## config.mk

```make
export PLATFORM = asap7
export DESIGN_NAME = pipeline_ctrl_unit
export DESIGN_NICKNAME = d
export VERILOG_FILES = /design/src/rtl/pipe_ctrl_pkg.sv /design/src/rtl/pipeline_ctrl_unit_fwd_select.sv /design/src/rtl/pipeline_ctrl_unit.sv
export SDC_FILE = /design/constraint.sdc
export NUM_CORES = 1
export LEC_CHECK = 0
export BUFFER_PORTS_ARGS = -buffer_cell BUFx2_ASAP7_75t_R
export CAP_MARGIN = 10
export CORE_AREA = 1 1 8.9 9.1
export CORNER = TC
export DETAILED_ROUTE_END_ITERATION = 10
export DIE_AREA = 0 0 9.9 10.1
export MAX_ROUTING_LAYER = M5
export PLACE_DENSITY = 0.93
export SYNTH_ARGS = -nofsm -noshare
export SYNTH_HDL_FRONTEND = slang
export SYNTH_SLANG_ARGS = --single-unit
```

## constraint.sdc

```tcl
# times in ps, capacitances in fF
create_clock -name clk -period 558 [get_ports clk]
set_input_delay 139.5 -clock clk [delete_from_list [all_inputs] [get_ports clk]]
set_output_delay 139.5 -clock clk [all_outputs]
set_load 1 [all_outputs]
```

## src/rtl/pipe_ctrl_pkg.sv

```systemverilog
// Shared types and constants for the pipeline control unit.
package pipe_ctrl_pkg;

  typedef enum logic [1:0] {
    RUN   = 2'd0,
    DWAIT = 2'd1,
    ERR   = 2'd2
  } ctrl_state_e;

  localparam logic [31:0] NOP_INSN = 32'h0000_0013;

endpackage

```

## src/rtl/pipeline_ctrl_unit_fwd_select.sv

```systemverilog
// Forwarding priority matcher: picks the nearest writing stage whose rd matches src.
module fwd_select
  import pipe_ctrl_pkg::*;
#(
  parameter int unsigned REG_ADDR_W = 5,
  parameter int unsigned FWD_STAGES = 2,
  parameter int unsigned SEL_W      = $clog2(FWD_STAGES + 1)
) (
  input  logic [REG_ADDR_W-1:0]            src,
  input  logic [FWD_STAGES*REG_ADDR_W-1:0] fwd_rd,
  input  logic [FWD_STAGES-1:0]            fwd_we,
  output logic [SEL_W-1:0]                 sel
);

  always_comb begin
    sel = '0;
    if (src != '0) begin
      // Walk oldest to nearest so the lowest matching stage wins.
      for (int unsigned k = FWD_STAGES; k >= 1; k--) begin
        if (fwd_we[k-1] && (fwd_rd[(k-1)*REG_ADDR_W +: REG_ADDR_W] == src))
          sel = SEL_W'(k);
      end
    end
  end

endmodule

```

## src/rtl/pipeline_ctrl_unit.sv

```systemverilog
// Pipeline hazard, forwarding, flush and memory wait-state control for the 5-stage core.
// Optional perf counters enabled by defining PIPE_PERF_CNT_EN.
module pipeline_ctrl_unit
  import pipe_ctrl_pkg::*;
#(
  parameter int unsigned REG_ADDR_W   = 5,
  parameter int unsigned FWD_STAGES   = 2,
  parameter int unsigned SEL_W        = $clog2(FWD_STAGES + 1),
  parameter int unsigned MAX_MEM_WAIT = 15
) (
  input  logic                            clk,
  input  logic                            reset,
  input  logic [REG_ADDR_W-1:0]           id_rs1,
  input  logic [REG_ADDR_W-1:0]           id_rs2,
  input  logic                            id_use_rs1,
  input  logic                            id_use_rs2,
  input  logic [REG_ADDR_W-1:0]           ex_rd,
  input  logic                            ex_we,
  input  logic                            ex_is_load,
  input  logic [REG_ADDR_W-1:0]           ex_rs1,
  input  logic [REG_ADDR_W-1:0]           ex_rs2,
  input  logic [FWD_STAGES*REG_ADDR_W-1:0] fwd_rd,
  input  logic [FWD_STAGES-1:0]           fwd_we,
  input  logic                            misprediction,
  input  logic                            imem_ready,
  input  logic                            dmem_req,
  input  logic                            dmem_ready,
  output logic                            stall_if,
  output logic                            stall_id,
  output logic                            bubble_if_id,
  output logic                            bubble_id_ex,
  output logic                            flush_if_id,
  output logic                            flush_id_ex,
  output logic                            hold_ex_mem,
  output logic                            bubble_mem_wb,
  output logic [SEL_W-1:0]                fwd_a_sel,
  output logic [SEL_W-1:0]                fwd_b_sel,
  output logic                            timeout_err,
  output logic [31:0]                     perf_load_stall,
  output logic [31:0]                     perf_dmem_wait,
  output logic [31:0]                     perf_flush,
  output logic [31:0]                     perf_imem_stall
);

  ctrl_state_e       state, state_nxt;
  logic [7:0]        wcnt, wcnt_nxt;
  logic              lu_prev;
  logic              hold_raw, lu_cond;
  logic              act_hold, act_flush, act_lu, act_imem;
  logic [SEL_W-1:0]  sel_a, sel_b;

  always_ff @(posedge clk) begin
    if (reset) begin
      state       <= RUN;
      wcnt        <= '0;
      timeout_err <= 1'b0;
      lu_prev     <= 1'b0;
    end else begin
      state   <= state_nxt;
      wcnt    <= wcnt_nxt;
      lu_prev <= act_lu;
      if (state_nxt == ERR)
        timeout_err <= 1'b1;
    end
  end

  always_comb begin
    state_nxt = state;
    wcnt_nxt  = wcnt;
    unique case (state)
      RUN: begin
        if (dmem_req && !dmem_ready) begin
          state_nxt = DWAIT;
          wcnt_nxt  = 8'd1;
        end
      end
      DWAIT: begin
        if (dmem_ready) begin
          state_nxt = RUN;
          wcnt_nxt  = '0;
        end else if (wcnt == 8'(MAX_MEM_WAIT)) begin
          state_nxt = ERR;
        end else begin
          wcnt_nxt = wcnt + 8'd1;
        end
      end
      ERR: ;
      default: begin
        state_nxt = RUN;
        wcnt_nxt  = '0;
      end
    endcase
  end

  // Load-use answers once per occurrence; lu_prev masks the cycle right after a stall.
  always_comb begin
    hold_raw = (state != RUN) || (dmem_req && !dmem_ready);
    lu_cond  = ex_is_load && ex_we && (ex_rd != '0) &&
               ((id_use_rs1 && (ex_rd == id_rs1)) || (id_use_rs2 && (ex_rd == id_rs2)));
    act_hold  = 1'b0;
    act_flush = 1'b0;
    act_lu    = 1'b0;
    act_imem  = 1'b0;
    if (!reset) begin
      if (hold_raw)                 act_hold  = 1'b1;
      else if (misprediction)       act_flush = 1'b1;
      else if (lu_cond && !lu_prev) act_lu    = 1'b1;
      else if (!imem_ready)         act_imem  = 1'b1;
    end
  end

  assign stall_if      = act_hold | act_lu | act_imem;
  assign stall_id      = act_hold | act_lu;
  assign hold_ex_mem   = act_hold;
  assign bubble_mem_wb = act_hold;
  assign bubble_id_ex  = act_lu;
  assign bubble_if_id  = act_imem;
  assign flush_if_id   = act_flush;
  assign flush_id_ex   = act_flush;

  fwd_select #(
    .REG_ADDR_W (REG_ADDR_W),
    .FWD_STAGES (FWD_STAGES),
    .SEL_W      (SEL_W)
  ) u_fwd_a (
    .src    (ex_rs1),
    .fwd_rd (fwd_rd),
    .fwd_we (fwd_we),
    .sel    (sel_a)
  );

  fwd_select #(
    .REG_ADDR_W (REG_ADDR_W),
    .FWD_STAGES (FWD_STAGES),
    .SEL_W      (SEL_W)
  ) u_fwd_b (
    .src    (ex_rs2),
    .fwd_rd (fwd_rd),
    .fwd_we (fwd_we),
    .sel    (sel_b)
  );

  assign fwd_a_sel = reset ? '0 : sel_a;
  assign fwd_b_sel = reset ? '0 : sel_b;

`ifdef PIPE_PERF_CNT_EN
  always_ff @(posedge clk) begin
    if (reset) begin
      perf_load_stall <= '0;
      perf_dmem_wait  <= '0;
      perf_flush      <= '0;
      perf_imem_stall <= '0;
    end else begin
      if (act_lu   && (perf_load_stall != '1)) perf_load_stall <= perf_load_stall + 32'd1;
      if (act_hold && (perf_dmem_wait  != '1)) perf_dmem_wait  <= perf_dmem_wait  + 32'd1;
      if (act_flush && (perf_flush     != '1)) perf_flush      <= perf_flush      + 32'd1;
      if (act_imem && (perf_imem_stall != '1)) perf_imem_stall <= perf_imem_stall + 32'd1;
    end
  end
`else
  assign perf_load_stall = '0;
  assign perf_dmem_wait  = '0;
  assign perf_flush      = '0;
  assign perf_imem_stall = '0;
`endif

endmodule
```

Word-level counts from Yosys, hierarchy flattened --
Index checks and enable logic that the tools add are counted.
Word-level totals: register bits after elaboration 12, input bits 47, output and inout port bits 141, word-level logic and storage cells 71
Operators by class: add/sub/neg operators 1, equal/unequal tests 12, mux-type cells 30, bitwise gates (word level) 3, reduce and logical (&&, ||, !) cells 21
Operators by type and width (count):
- equality test 5 bit | 6
- 2-to-1 mux 8 bit | 3
- one-hot mux 8 bit (3 select lines) | 1
- 2-to-1 mux 2 bit | 11
- nonzero test 5 bit | 3
- 2-to-1 mux 1 bit | 14
- logical AND 1 bit | 11
- adder 8 x 1 -> 8 bit, second input constant | 1
- equality test 8 x 4 -> 1 bit, second input constant | 1
- one-hot mux 2 bit (3 select lines) | 1
- equality test 2 bit, second input constant | 2
- inequality test 3 bit, second input constant | 1
- AND reduction 3 bit | 1
- equality test 2 x 1 -> 1 bit, second input constant | 1
- logical NOT 1 bit | 2
- logical NOT 2 bit | 1
- logical OR 1 bit | 2
- inequality test 2 bit, second input constant | 1
- bitwise OR 1 bit | 2
- nonzero test 2 bit | 1
- NOT 1 bit | 1

Longest topological paths before layout --
Gate-level depths: netlist (run 1).
depth after elaboration 11, depth in mapped cells 5, mapped depth without buffers 5

Modules after synthesis --
From an unflattened synthesis (run 1), not the netlist that was laid out.
Second synthesis, totals: cell total of the unflattened synthesis 262, area, all modules 26.973 um^2
Modules (own cells, without submodules):
- pipeline_ctrl_unit | instances 1, cells an instance 230, area an instance 22.074 um^2
- fwd_select | instances 2, cells an instance 16, area an instance 2.449 um^2

Least setup slack after synthesis (run 1) --
Ideal clock, no wire load.
path kind input to output, from in reset, to out fwd_a_sel[1], data arrival time 281.9 ps, data required time 418.5 ps, setup slack 136.6 ps, stages on the path 5, buffers on the path 1, cells stage by stage BUFx2 INVx1 OA21x2 AND5x1 AND4x1
Between the ends: cells in the longest elaborated chain, start to end 1
RTL lines:
- start: declaration | line pipeline_ctrl_unit.sv:12 | input logic reset,
- 2-to-1 mux 2 bit | line pipeline_ctrl_unit.sv:143 | assign fwd_a_sel = reset ? '0 : sel_a;
- end: declaration | line pipeline_ctrl_unit.sv:36 | output logic [SEL_W-1:0] fwd_a_sel,
Every way passes these cells.

Worst setup path in the final report (run 1) --
from in ex_rd[3], to out stall_id
Between the ends: cells in the longest elaborated chain, start to end 10, elaborated cells on any way between the ends 14, those cells by class 2 x eq/ne; 4 x mux; 1 x bitwise; 7 x reduce/logical
RTL lines:
- start: declaration | line pipeline_ctrl_unit.sv:17 | input logic [REG_ADDR_W-1:0] ex_rd,
- equality test 5 bit | line pipeline_ctrl_unit.sv:99 | ((id_use_rs1 && (ex_rd == id_rs1)) || (id_use_rs2 && (ex_rd == id_rs2)));
- logical AND 1 bit | line pipeline_ctrl_unit.sv:99
- logical OR 1 bit | line pipeline_ctrl_unit.sv:99
- logical AND 1 bit * | line pipeline_ctrl_unit.sv:98 | lu_cond = ex_is_load && ex_we && (ex_rd != '0) &&
- logical AND 1 bit * | line pipeline_ctrl_unit.sv:107 | else if (lu_cond && !lu_prev) act_lu = 1'b1;
- 2-to-1 mux 1 bit * | line pipeline_ctrl_unit.sv:107
- 2-to-1 mux 1 bit * | line pipeline_ctrl_unit.sv:106 | else if (misprediction) act_flush = 1'b1;
- 2-to-1 mux 1 bit * | line pipeline_ctrl_unit.sv:105 | if (hold_raw) act_hold = 1'b1;
- 2-to-1 mux 1 bit * | line pipeline_ctrl_unit.sv:104 | if (!reset) begin
- bitwise OR 1 bit * | line pipeline_ctrl_unit.sv:113 | assign stall_id = act_hold | act_lu;
- end: declaration | line pipeline_ctrl_unit.sv:29 | output logic stall_id,
Mark *: on every way between the ends. The rest lies on a longest branch, timed or not.

==> impl_results.md, run 1 <==
* Status: finished clean
* Final min period at 467.7 ps
* Vias per cell at 4.952
* PostCTS Resize Cnt at 0
* RSZ-0062 raised after global routing: false
* Largest net degree at the start of global routing at 8
* Crit path capture type: primary output
* Fill count at 314
* Proportion of layout cells with a drive suffix above 1 at 0.3616
* Post-Synthesis Cells at 259
* First-pass GRT wire length at 823 microns
* DRC viols at 0
* Buf/Inv on CP at 2
* Leakage power at 19.20 nW
* Max FO, Critical Path at 4
* Cell taking the most area after synthesis: BUFx2
* Placer Congestion at 0.6013
* M2 usage at 0.1078
* Dpl hpwl at 515.5 microns
* R2R depth at 5
* Data arrival, critical path at 328 ps
* Nets at 366
* Max IR drop VDD at 0.6381 mV
* Chip height at 10.10 microns
* Critical path class: primary input to primary output
* Crit-path slowest cell: AO32x1
* Clock root buffer: BUFx2
* Pre-Repair DR Iteration Count at 2
* Compound-gate portion of the synthesized area at 0.09045
* XOR/XNOR Fraction of Synth Area at 0.2032
* Seq cells post-synth at 12
* CP startpoint kind: primary input
* Slew Viols, Final at 0
* Inst Count DP at 372
* Core area at 61.31 sq um
* Synth top area cells: BUFx2 37%, XNOR2x2 18%, DFFHQNx1 13%
* Clock latency at the later pin of the worst-skew pair at 41 ps
* Most used flip-flop cell after synthesis: DFFHQNx1
* I/O pin total at 188
* Hold Crit Depth at 1
* Worst slew pin tran at 56.63 ps
* Setup TNS at 0 ps
* Synth top area share at 0.3657
* Peak Freq at 2138 MHz
* CP most frequent cell: BUFx2
* Synthesized-area fraction occupied by adder cells at 0
* Clk buf depth at 2
* Final Hold Fails at 0
* Sink Count at 12
* Clock Skews at 2.784 ps
* M4 GRT Util at 0.03447
* WP data required at 419 ps
* Fin Hold WS at 52.87 ps
* Routed WL per cell at 1.455 microns
* Global-route track usage on M3 at 0.1101
* IO buf count at 59
* Total clock buffers created by CTS at 3
* Synthesized area at 26.11 sq um
* Netlist cell types at 29
* Total GRT Usage at 0.08245
* Initial cell density of the core at 0.4259
* Post CTS Setup Buffer Count at 0
* Syn_area_per_cell at 0.1008 sq um
* Chip Width at 9.900 microns
* Most Crowded Layer GR: M3
* Largest delay contributor family on the critical path: simple AND/OR/NAND/NOR gates
* HP Class: register to register
* Fin cells at 376
* Slew HR at 0.8230
* WL final at 547 microns
* CTS tree: built
* N_diodes at 0
* Post-synthesis simple-gate area fraction at 0.1831
* CTS Hold Bufs at 0
* Max stage delay on crit path at 41 ps
* Worst-path clk slew at 23 ps
* DRT iter0 DRCs at 13
* CP Cell Sequence: BUFx2 > XNOR2x2 > AND2x2 > AO32x1 > AND3x4 > OR2x2 > BUFx2
* Row count at 29
* Main combinational cell family by area after synthesis: buffers and inverters
* CP Depth at 7
* Number of max-cap violations at 0
* Remaining Overflow, GRT at 0
* Final period utilization at 0.8381
* Final setup viols at 0
* Synthesis-to-layout area growth at 8.933%
* P per Cell Area at 2695 nW/um^2
* Vias in the first global route at 2002
* Synth warn at 1
* Register area share after synthesis at 0.1340
* Post-route antenna net violation count at 0
* Asr flop ratio synth at 0
* CTS H-tree lvls at 1
* Die area at 99.99 sq um
* Via count at 1862
-- worst register-to-register path, delay by kind of cell (launching register included) --
kind | cells | stage delay [ps]
AND/OR/NAND/NOR | 3 | 115
flip-flops | 1 | 71
AO/OA/AOI/OAI | 1 | 41
XOR/XNOR | 1 | 16
-- state kept, by name (all words and copies together) (netlist names) --
signal	count
state	2
wcnt	8
timeout_err	1
lu_prev	1
-- synthesized netlist by cell type, types with 3 or more instances --
cell type,instances
AND2x2,6
AND3x1,10
AND4x1,10
AO21x1,5
AOI21x1,3
BUFx2,131
DFFHQNx1,12
INVx1,13
NAND2x1,4
NOR2x1,4
OA21x2,5
OR3x1,4
OR4x1,3
XNOR2x2,30
-- layout make-up --
| type | instances | area, sq um | area share |
|---|---|---|---|
| repair buffers | 59 | 4.301 | 0.1512 |
| well taps | 58 | 1.691 | 0.05946 |
| tie cells | 128 | 5.599 | 0.1968 |
| clock buffers | 4 | 0.3353 | 0.01179 |
| multi-input cells | 102 | 12.45 | 0.4377 |
| flip-flops and latches | 12 | 3.499 | 0.1230 |
| inverters | 13 | 0.5686 | 0.01999 |
-- power by group --
| part | internal [mW] | switching, mW | total, mW |
|---|---|---|---|
| combinational | 0.0165 | 0.0164 | 0.0329 |
| sequential | 0.0258 | 0.000596 | 0.0264 |
| clock | 0.00877 | 0.00860 | 0.0174 |
-- logic make-up (layout without fill, tap and decap cells) --
group           after synthesis  after routing
buf+inv                     144             76
xor+xnor                     33             33
compound gates               20             20
simple gates                 49             49
flops                        12             12
other cells                   1            128
-- metrics by stage --
| stage | power, mW | cell area [sq um] | setup WS [ps] | util |
|---|---|---|---|---|
| after floorplan | 0.06446 | 31.67 | 136.6 | - |
| after global placement | 0.05906 | 28.11 | 93.73 | 0.4585 |
| after detailed placement | 0.05952 | 28.11 | 90.94 | 0.4585 |
| after CTS | 0.07602 | 28.45 | 90.82 | 0.4640 |
| after global routing | 0.07958 | 28.45 | 86.95 | 0.4640 |
| final | 0.07666 | 28.45 | 90.32 | 0.4640 |
-- path summary, 6_finish.rpt --
kind / start / end / slack, ps
worst min register to register: timeout_err$_SDFFE_PP0P_ / timeout_err$_SDFFE_PP0P_ / 53
worst max-delay path: ex_rd[3] / stall_id / 90
worst max register to register: wcnt[0]$_SDFFE_PP0P_ / wcnt[2]$_SDFFE_PP0P_ / 306
worst min-delay path: timeout_err$_SDFFE_PP0P_ / timeout_err$_SDFFE_PP0P_ / 53
-- layout by cell type, fill, tap and decap left out, types with 2 or more instances in the layout --
| cell | synthesis | routed |
|---|---|---|
| OA21x2 | 5 | 5 |
| AND3x1 | 10 | 10 |
| TIELOx1 | 1 | 128 |
| NOR2x1 | 4 | 4 |
| AND4x1 | 10 | 10 |
| INVx1 | 13 | 13 |
| OR3x1 | 4 | 4 |
| OR5x1 | 2 | 2 |
| OA211x2 | 2 | 2 |
| XNOR2x2 | 30 | 30 |
| AO21x1 | 5 | 5 |
| AND2x2 | 6 | 6 |
| XOR2x2 | 2 | 2 |
| AND5x1 | 2 | 2 |
| OR4x1 | 3 | 3 |
| BUFx2 | 131 | 62 |
| NAND2x1 | 4 | 4 |
| DFFHQNx1 | 12 | 12 |
| AOI21x1 | 3 | 3 |
-- per-layer routing --
| metal | routed length, microns | vias up | part of all wire |
|---|---|---|---|
| M1 | - | 701 | - |
| M2 | 163 | 839 | 0.30 |
| M3 | 218 | 219 | 0.40 |
| M4 | 78 | 103 | 0.14 |
| M5 | 87 | 0 | 0.16 |
| M6 | 0 | 0 | 0 |
| M7 | 0 | - | 0 |
No activity file was read; power rests on OpenSTA's default activity.
==> run 2, diff against run 1 <==
Settings changed: CORE_AREA 1 1 8.9 9.1 to 1 1 9.7 9.9, DIE_AREA 0 0 9.9 10.1 to 0 0 10.7 10.9, PLACE_DENSITY 0.93 to 0.83.
Clock period 558 ps to 410 ps, I/O delays scaled along.
==> impl_results.md, run 2 (synthesis results as in run 1) <==
* Data arrival, critical path at 291 ps (was 328 ps)
* Chip height at 10.90 microns (was 10.10 microns)
* Final period utilization at 0.9590
* Proportion of layout cells with a drive suffix above 1 at 0.3596 (was 0.3616)
* Crit-path slowest cell: AO32x1 (unchanged)
* Max FO, Critical Path at 4 (unchanged)
* Number of max-cap violations at 0 (unchanged)
* Global-route track usage on M3 at 0.1035 (was 0.1101)
* Crit path capture type: primary output (unchanged)
* Nets at 366 (unchanged)
* DRC viols at 0 (unchanged)
* Worst Hold Launch: timeout_err$_SDFFE_PP0P_ (unchanged)
* Max stage delay on crit path at 40 ps (was 41 ps)
* P per Cell Area at 3473 nW/um^2 (was 2695 nW/um^2)
* Most Crowded Layer GR: M3 (unchanged)
* IO buf count at 59 (unchanged)
* PostCTS Resize Cnt at 0 (unchanged)
* P_sw at 0.03374 mW (was 0.02555 mW)
* I/O pin total at 188 (unchanged)
* Register name with the most flops: wcnt (unchanged)
* Chip Width at 10.70 microns (was 9.900 microns)
* WL final at 547 microns (unchanged)
* Sw frac at 0.3409 (was 0.3333)
* Via count at 1829 (was 1862)
* CP most frequent cell: BUFx2 (unchanged)
* WP data required at 308 ps (was 419 ps)
* Placer Congestion at 0.6027 (was 0.6013)
* Sink Count at 12 (unchanged)
* Clk buf depth at 2 (unchanged)
* Pre-Repair DR Iteration Count at 3 (was 2)
* Slew Viols, Final at 0 (unchanged)
* Vias per cell at 4.801 (was 4.952)
* Setup TNS at 0 ps (unchanged)
* Clock root buffer: BUFx2 (unchanged)
* Reg-to-reg critical path endpoint: wcnt[2]$_SDFFE_PP0P_ (unchanged)
* Leakage power at 19.06 nW (was 19.20 nW)
* CP startpoint kind: primary input (unchanged)
* R2R Path Start: wcnt[0]$_SDFFE_PP0P_ (unchanged)
* CTS H-tree lvls at 1 (unchanged)
* Vias in the first global route at 2070 (was 2002)
* Worst-path clk slew at 22 ps (was 23 ps)
* Total clock buffers created by CTS at 3 (unchanged)
* Dpl hpwl at 511.6 microns (was 515.5 microns)
* Worst slew pin tran at 59.42 ps (was 56.63 ps)
* Largest delay contributor family on the critical path: simple AND/OR/NAND/NOR gates (unchanged)
* Pre-CTS setup slack at 16.32 ps (was 90.94 ps)
* CTS tree: built (unchanged)
* Max reg flops at 8 (unchanged)
* M4 GRT Util at 0.03366 (was 0.03447)
* Initial cell density of the core at 0.3498 (was 0.4259)
* M4 Wirelength at 86 microns (was 78 microns)
* Most frequent cells in the layout: 128 x TIELOx1, 62 x BUFx2, 30 x XNOR2x2 (unchanged)
* Clock latency at the later pin of the worst-skew pair at 41 ps (about the same)
* RSZ-0062 raised after global routing: false (unchanged)
* First-pass GRT wire length at 854 microns (was 823 microns)
* Hold Crit Depth at 1 (unchanged)
* DRT iter0 DRCs at 12 (was 13)
* Synthesis-to-layout area growth at 9.156% (was 8.933%)
* Max IR drop VDD at 0.9045 mV (was 0.6381 mV)
* Row count at 32 (was 29)
* Sequential fraction of design power at 0.364 (was 0.344)
* Clock share of power at 0.184 (was 0.227)
* Post-route antenna net violation count at 0 (unchanged)
* Final Hold Fails at 0 (unchanged)
* CP Cell Sequence: BUFx2 > XNOR2x2 > AND2x2 > AO32x1 > AND3x4 > OR2x2 > BUFx2 (unchanged)
* Peak Freq at 2543 MHz
* Clock Skews at 3.045 ps (was 2.784 ps)
* Remaining Overflow, GRT at 0 (unchanged)
* Worst setup margin at 16.80 ps (was 90.32 ps)
* Die area at 116.6 sq um (was 99.99 sq um)
* R2R Setup Slk at 154 ps (was 306 ps)
* HP Class: register to register (unchanged)
* Largest regs: wcnt x8, state x2 (unchanged)
* Buf/Inv on CP at 2 (unchanged)
* Post CTS Setup Buffer Count at 0 (unchanged)
* Slew HR at 0.8143 (was 0.8230)
* Total GRT Usage at 0.07245 (was 0.08245)
* Final setup viols at 0 (unchanged)
* WL M3 at 228 microns (was 218 microns)
* R2R depth at 5 (unchanged)
* Final Util at 0.3818 (was 0.4640)
* N_diodes at 0 (unchanged)
* Critical path class: primary input to primary output (unchanged)
* Status: finished clean (unchanged)
* Fin Hold WS at 54.14 ps (was 52.87 ps)
* Power Internal at 0.06522 mW (was 0.05109 mW)
* CTS Hold Bufs at 0 (unchanged)
* Largest net degree at the start of global routing at 8 (unchanged)
* M2 usage at 0.09914 (was 0.1078)
* Hold path endpoint: timeout_err$_SDFFE_PP0P_ (unchanged)
* Logic gate share of total power at 0.452 (was 0.429)
* Commonest non-fill, non-tap cell in the layout: TIELOx1 (unchanged)
* Routed WL per cell at 1.436 microns (was 1.455 microns)
* M2 wire length at 171 microns (was 163 microns)
* Core area at 74.65 sq um (was 61.31 sq um)
* Final min period at 393.2 ps
run 2: changes by cell type in the layout (fill, tap and decap cells not counted), sizes merged:
cell  change
BUF       -1
run 2: per-stage QoR:
step | power, mW | instances | area (sq um)
2_1_floorplan | 0.08772 | 386 | 31.67
3_3_place_gp | 0.08054 | 378 | 28.29
3_5_place_dp | 0.08101 | 378 | 28.29
4_1_cts | 0.09813 | 381 | 28.50
5_1_grt | 0.1027 | 381 | 28.50
6_report | 0.09898 | 381 | 28.50
run 2: how the worst max path moves through the flow:
| stage | cells past startpoint | slack, ps | to | startpoint |
|---|---|---|---|---|
| finish | 7 | 17 | stall_id | ex_rd[3] |
| global route | 7 | 12 | stall_id | ex_rd[3] |
| CTS | 7 | 16 | stall_id | ex_rd[3] |
| detailed placement | 7 | 16 | stall_id | ex_rd[3] |
| global placement | 7 | 20 | stall_id | ex_rd[3] |
| floorplan | 5 | 63 | fwd_a_sel[1] | reset |
run 2: cell type report:
type                            count  area [sq um]
Sequential cell                    12         3.499
Timing Repair Buffer               59         4.301
Clock buffer                        3        0.2187
Multi-Input combinational cell    102         12.45
Fill cell                         375         46.15
Inverter                           13        0.5686
Tie cell                          128         5.599
Tap cell                           64         1.866
run 2: routing by layer:
layer  part of all wire  up-vias
M7                    0        -
M6                    0        0
M5                 0.11        0
M4                 0.16       92
M3                 0.42      216
M2                 0.31      821
M1                    -      700
run 2: power by group through the flow:
stage	sequential [mW]	clock (mW)	combinational (mW)
floorplan	0.0373	0	0.0505
global placement	0.0374	0	0.0432
detailed placement	0.0374	0	0.0436
CTS	0.0360	0.0185	0.0437
global route	0.0360	0.0191	0.0476
finish	0.0360	0.0183	0.0447
==> run 3, diff against run 2 <==
Clock period 410 ps to 350 ps, I/O delays scaled along.
==> impl_results.md, run 3 (synthesis results as in run 1) <==
* Status: finished, violations left (was finished clean)
* Failing checks: negative setup slack
* CP startpoint kind: primary input (unchanged)
* Remaining Overflow, GRT at 0 (unchanged)
* Data arrival, critical path at 264 ps (was 291 ps)
* Vias in the first global route at 2093 (was 2070)
* HP Class: register to register (unchanged)
* CTS tree: built (unchanged)
* Synthesis-to-layout area growth at 14.13% (was 9.156%)
* Fill count at 364 (was 375)
* Post CTS Setup Buffer Count at 0 (unchanged)
* CTS H-tree lvls at 1 (unchanged)
* Max reg flops at 8 (unchanged)
* CTS Hold Bufs at 0 (unchanged)
* WP data required at 263 ps (was 308 ps)
* CP Cell Sequence: BUFx3 > XNOR2x2 > AND4x1 > AO32x1 > AND3x4 > OR2x2 > BUFx3 (was BUFx2 > XNOR2x2 > AND2x2 > AO32x1 > AND3x4 > OR2x2 > BUFx2)
* Number of max-cap violations at 0 (unchanged)
* Slew HR at 0.8276 (was 0.8143)
* Critical path class: primary input to primary output (unchanged)
* Crit path capture type: primary output (unchanged)
* N_diodes at 0 (unchanged)
* Max IR drop VDD at 1.031 mV (was 0.9045 mV)
* Largest net degree at the start of global routing at 8 (unchanged)
* Placer Congestion at 0.5944 (was 0.6027)
* Vias per cell at 4.821 (was 4.801)
* Chip Width at 10.70 microns (unchanged)
* IO buf count at 59 (unchanged)
* WL final at 562 microns (was 547 microns)
* Max stage delay on crit path at 38 ps (was 40 ps)
* Clock root buffer: BUFx2 (unchanged)
* I/O pin total at 188 (unchanged)
* Slew Viols, Final at 0 (unchanged)
* Max FO, Critical Path at 4 (unchanged)
* Sink Count at 12 (unchanged)
* Routed WL per cell at 1.460 microns (was 1.436 microns)
* Largest delay contributor family on the critical path: simple AND/OR/NAND/NOR gates (unchanged)
* Buf/Inv on CP at 2 (unchanged)
* Via count at 1856 (was 1829)
* Pre-Repair DR Iteration Count at 3 (unchanged)
* Nets at 370 (was 366)
* Final min period at 351.5 ps
* Die area at 116.6 sq um (unchanged)
* Peak Freq at 2845 MHz
* Fin cells at 385 (was 381)
* Total power at 0.1210 mW (was 0.09898 mW)
* P per Cell Area at 4059 nW/um^2 (was 3473 nW/um^2)
* Worst slew pin tran at 55.18 ps (was 59.42 ps)
* Register name with the most flops: wcnt (unchanged)
* First-pass GRT wire length at 880 microns (was 854 microns)
* Post-route antenna net violation count at 0 (unchanged)
* Core area at 74.65 sq um (unchanged)
* Crit-path slowest cell: AO32x1 (unchanged)
* Row count at 32 (unchanged)
* Total clock buffers created by CTS at 3 (unchanged)
* Largest regs: wcnt x8, state x2 (unchanged)
* Commonest non-fill, non-tap cell in the layout: TIELOx1 (unchanged)
* Final setup viols at 1 (was 0)
* Proportion of layout cells with a drive suffix above 1 at 0.3676 (was 0.3596)
* Final period utilization at 1.004
* Clk buf depth at 2 (unchanged)
* Dpl hpwl at 523 microns (was 511.6 microns)
* Initial cell density of the core at 0.3498 (unchanged)
* Inst Count DP at 382 (was 378)
* Leakage power at 21.35 nW (was 19.06 nW)
* Clock Skews at 2.427 ps (was 3.045 ps)
* Clock latency at the later pin of the worst-skew pair at 41 ps (about the same)
* DRC viols at 0 (unchanged)
* Total GRT Usage at 0.07486 (was 0.07245)
* RSZ-0062 raised after global routing: true (was false)
* DRT iter0 DRCs at 17 (was 12)
* Worst setup margin at -1.515 ps (was 16.80 ps)
* Chip height at 10.90 microns (unchanged)
* Most frequent cells in the layout: 128 x TIELOx1, 47 x BUFx2, 30 x XNOR2x2 (was 128 x TIELOx1, 62 x BUFx2, 30 x XNOR2x2)
* Worst-path clk slew at 22 ps (about the same)
* Final Hold Fails at 0 (unchanged)
* CP most frequent cell: BUFx3 (was BUFx2)
## run 3: routing by layer
metal	vias up	routed length [microns]	GRT usage
M4	98	94	0.03544
M6	0	0	-
M2	826	169	0.1022
M1	708	-	-
M3	224	236	0.1059
M7	-	0	-
M5	0	62	0.04176
## run 3: worst register-to-register path: stages, from the launching register on
cell and delay [ps]:
DFFHQNx1 70, OR4x1 53, OR3x1 42, OA211x2 41, XNOR2x1 15, AND2x4 21
## run 3: repair_timing
item,4_1_cts,5_1_grt
resized for setup,30,4
endpoints found under the setup margin,3,2
hold endpoints to repair,0,0
pin swaps,14,0
gates cloned,0,0
## run 3: report_power, final
group	total (mW)	internal [mW]	leakage [nW]	switching (mW)
combinational	0.0568	0.0303	18.5	0.0265
sequential	0.0421	0.0412	2.64	0.000933
clock	0.0221	0.00887	0.205	0.0132
total	0.121	0.0804	21.3	0.0406
## run 3: cell type report
type                       instances  area [sq um]  share of cell area
multi-input combinational        102         12.45              0.4178
sequential                        12         3.499              0.1174
tie                              128         5.599              0.1879
timing repair buffer              63         5.599              0.1879
inverter                          13        0.5686             0.01908
tap                               64         1.866             0.06262
clock buffer                       3        0.2187            0.007339
## run 3: stage by stage
step / cell area (sq um) / hold slack (ps) / util / setup slack (ps) / setup TNS, ps
floorplan: 31.67 / 51.81 / - / 32.63 / 0
CTS: 29.63 / 53.42 / 0.3969 / -0.1328 / -0.1328
global placement: 28.64 / 53.22 / 0.3836 / -9.986 / -12.46
global route: 29.80 / 56.22 / 0.3992 / -5.255 / -5.255
finish: 29.80 / 53.28 / 0.3992 / -1.515 / -1.515
detailed placement: 28.64 / 53.61 / 0.3836 / -11.77 / -17.20
## run 3: path summary, 6_finish.rpt
check | depth (start not counted) | to | slack, ps | startpoint
worst max register to register | 5 | wcnt[2]$_SDFFE_PP0P_ | 99 | wcnt[0]$_SDFFE_PP0P_
worst max-delay path | 7 | stall_id | -2 | id_rs1[0]
worst min register to register | 1 | timeout_err$_SDFFE_PP0P_ | 53 | timeout_err$_SDFFE_PP0P_
worst min-delay path | 1 | timeout_err$_SDFFE_PP0P_ | 53 | timeout_err$_SDFFE_PP0P_
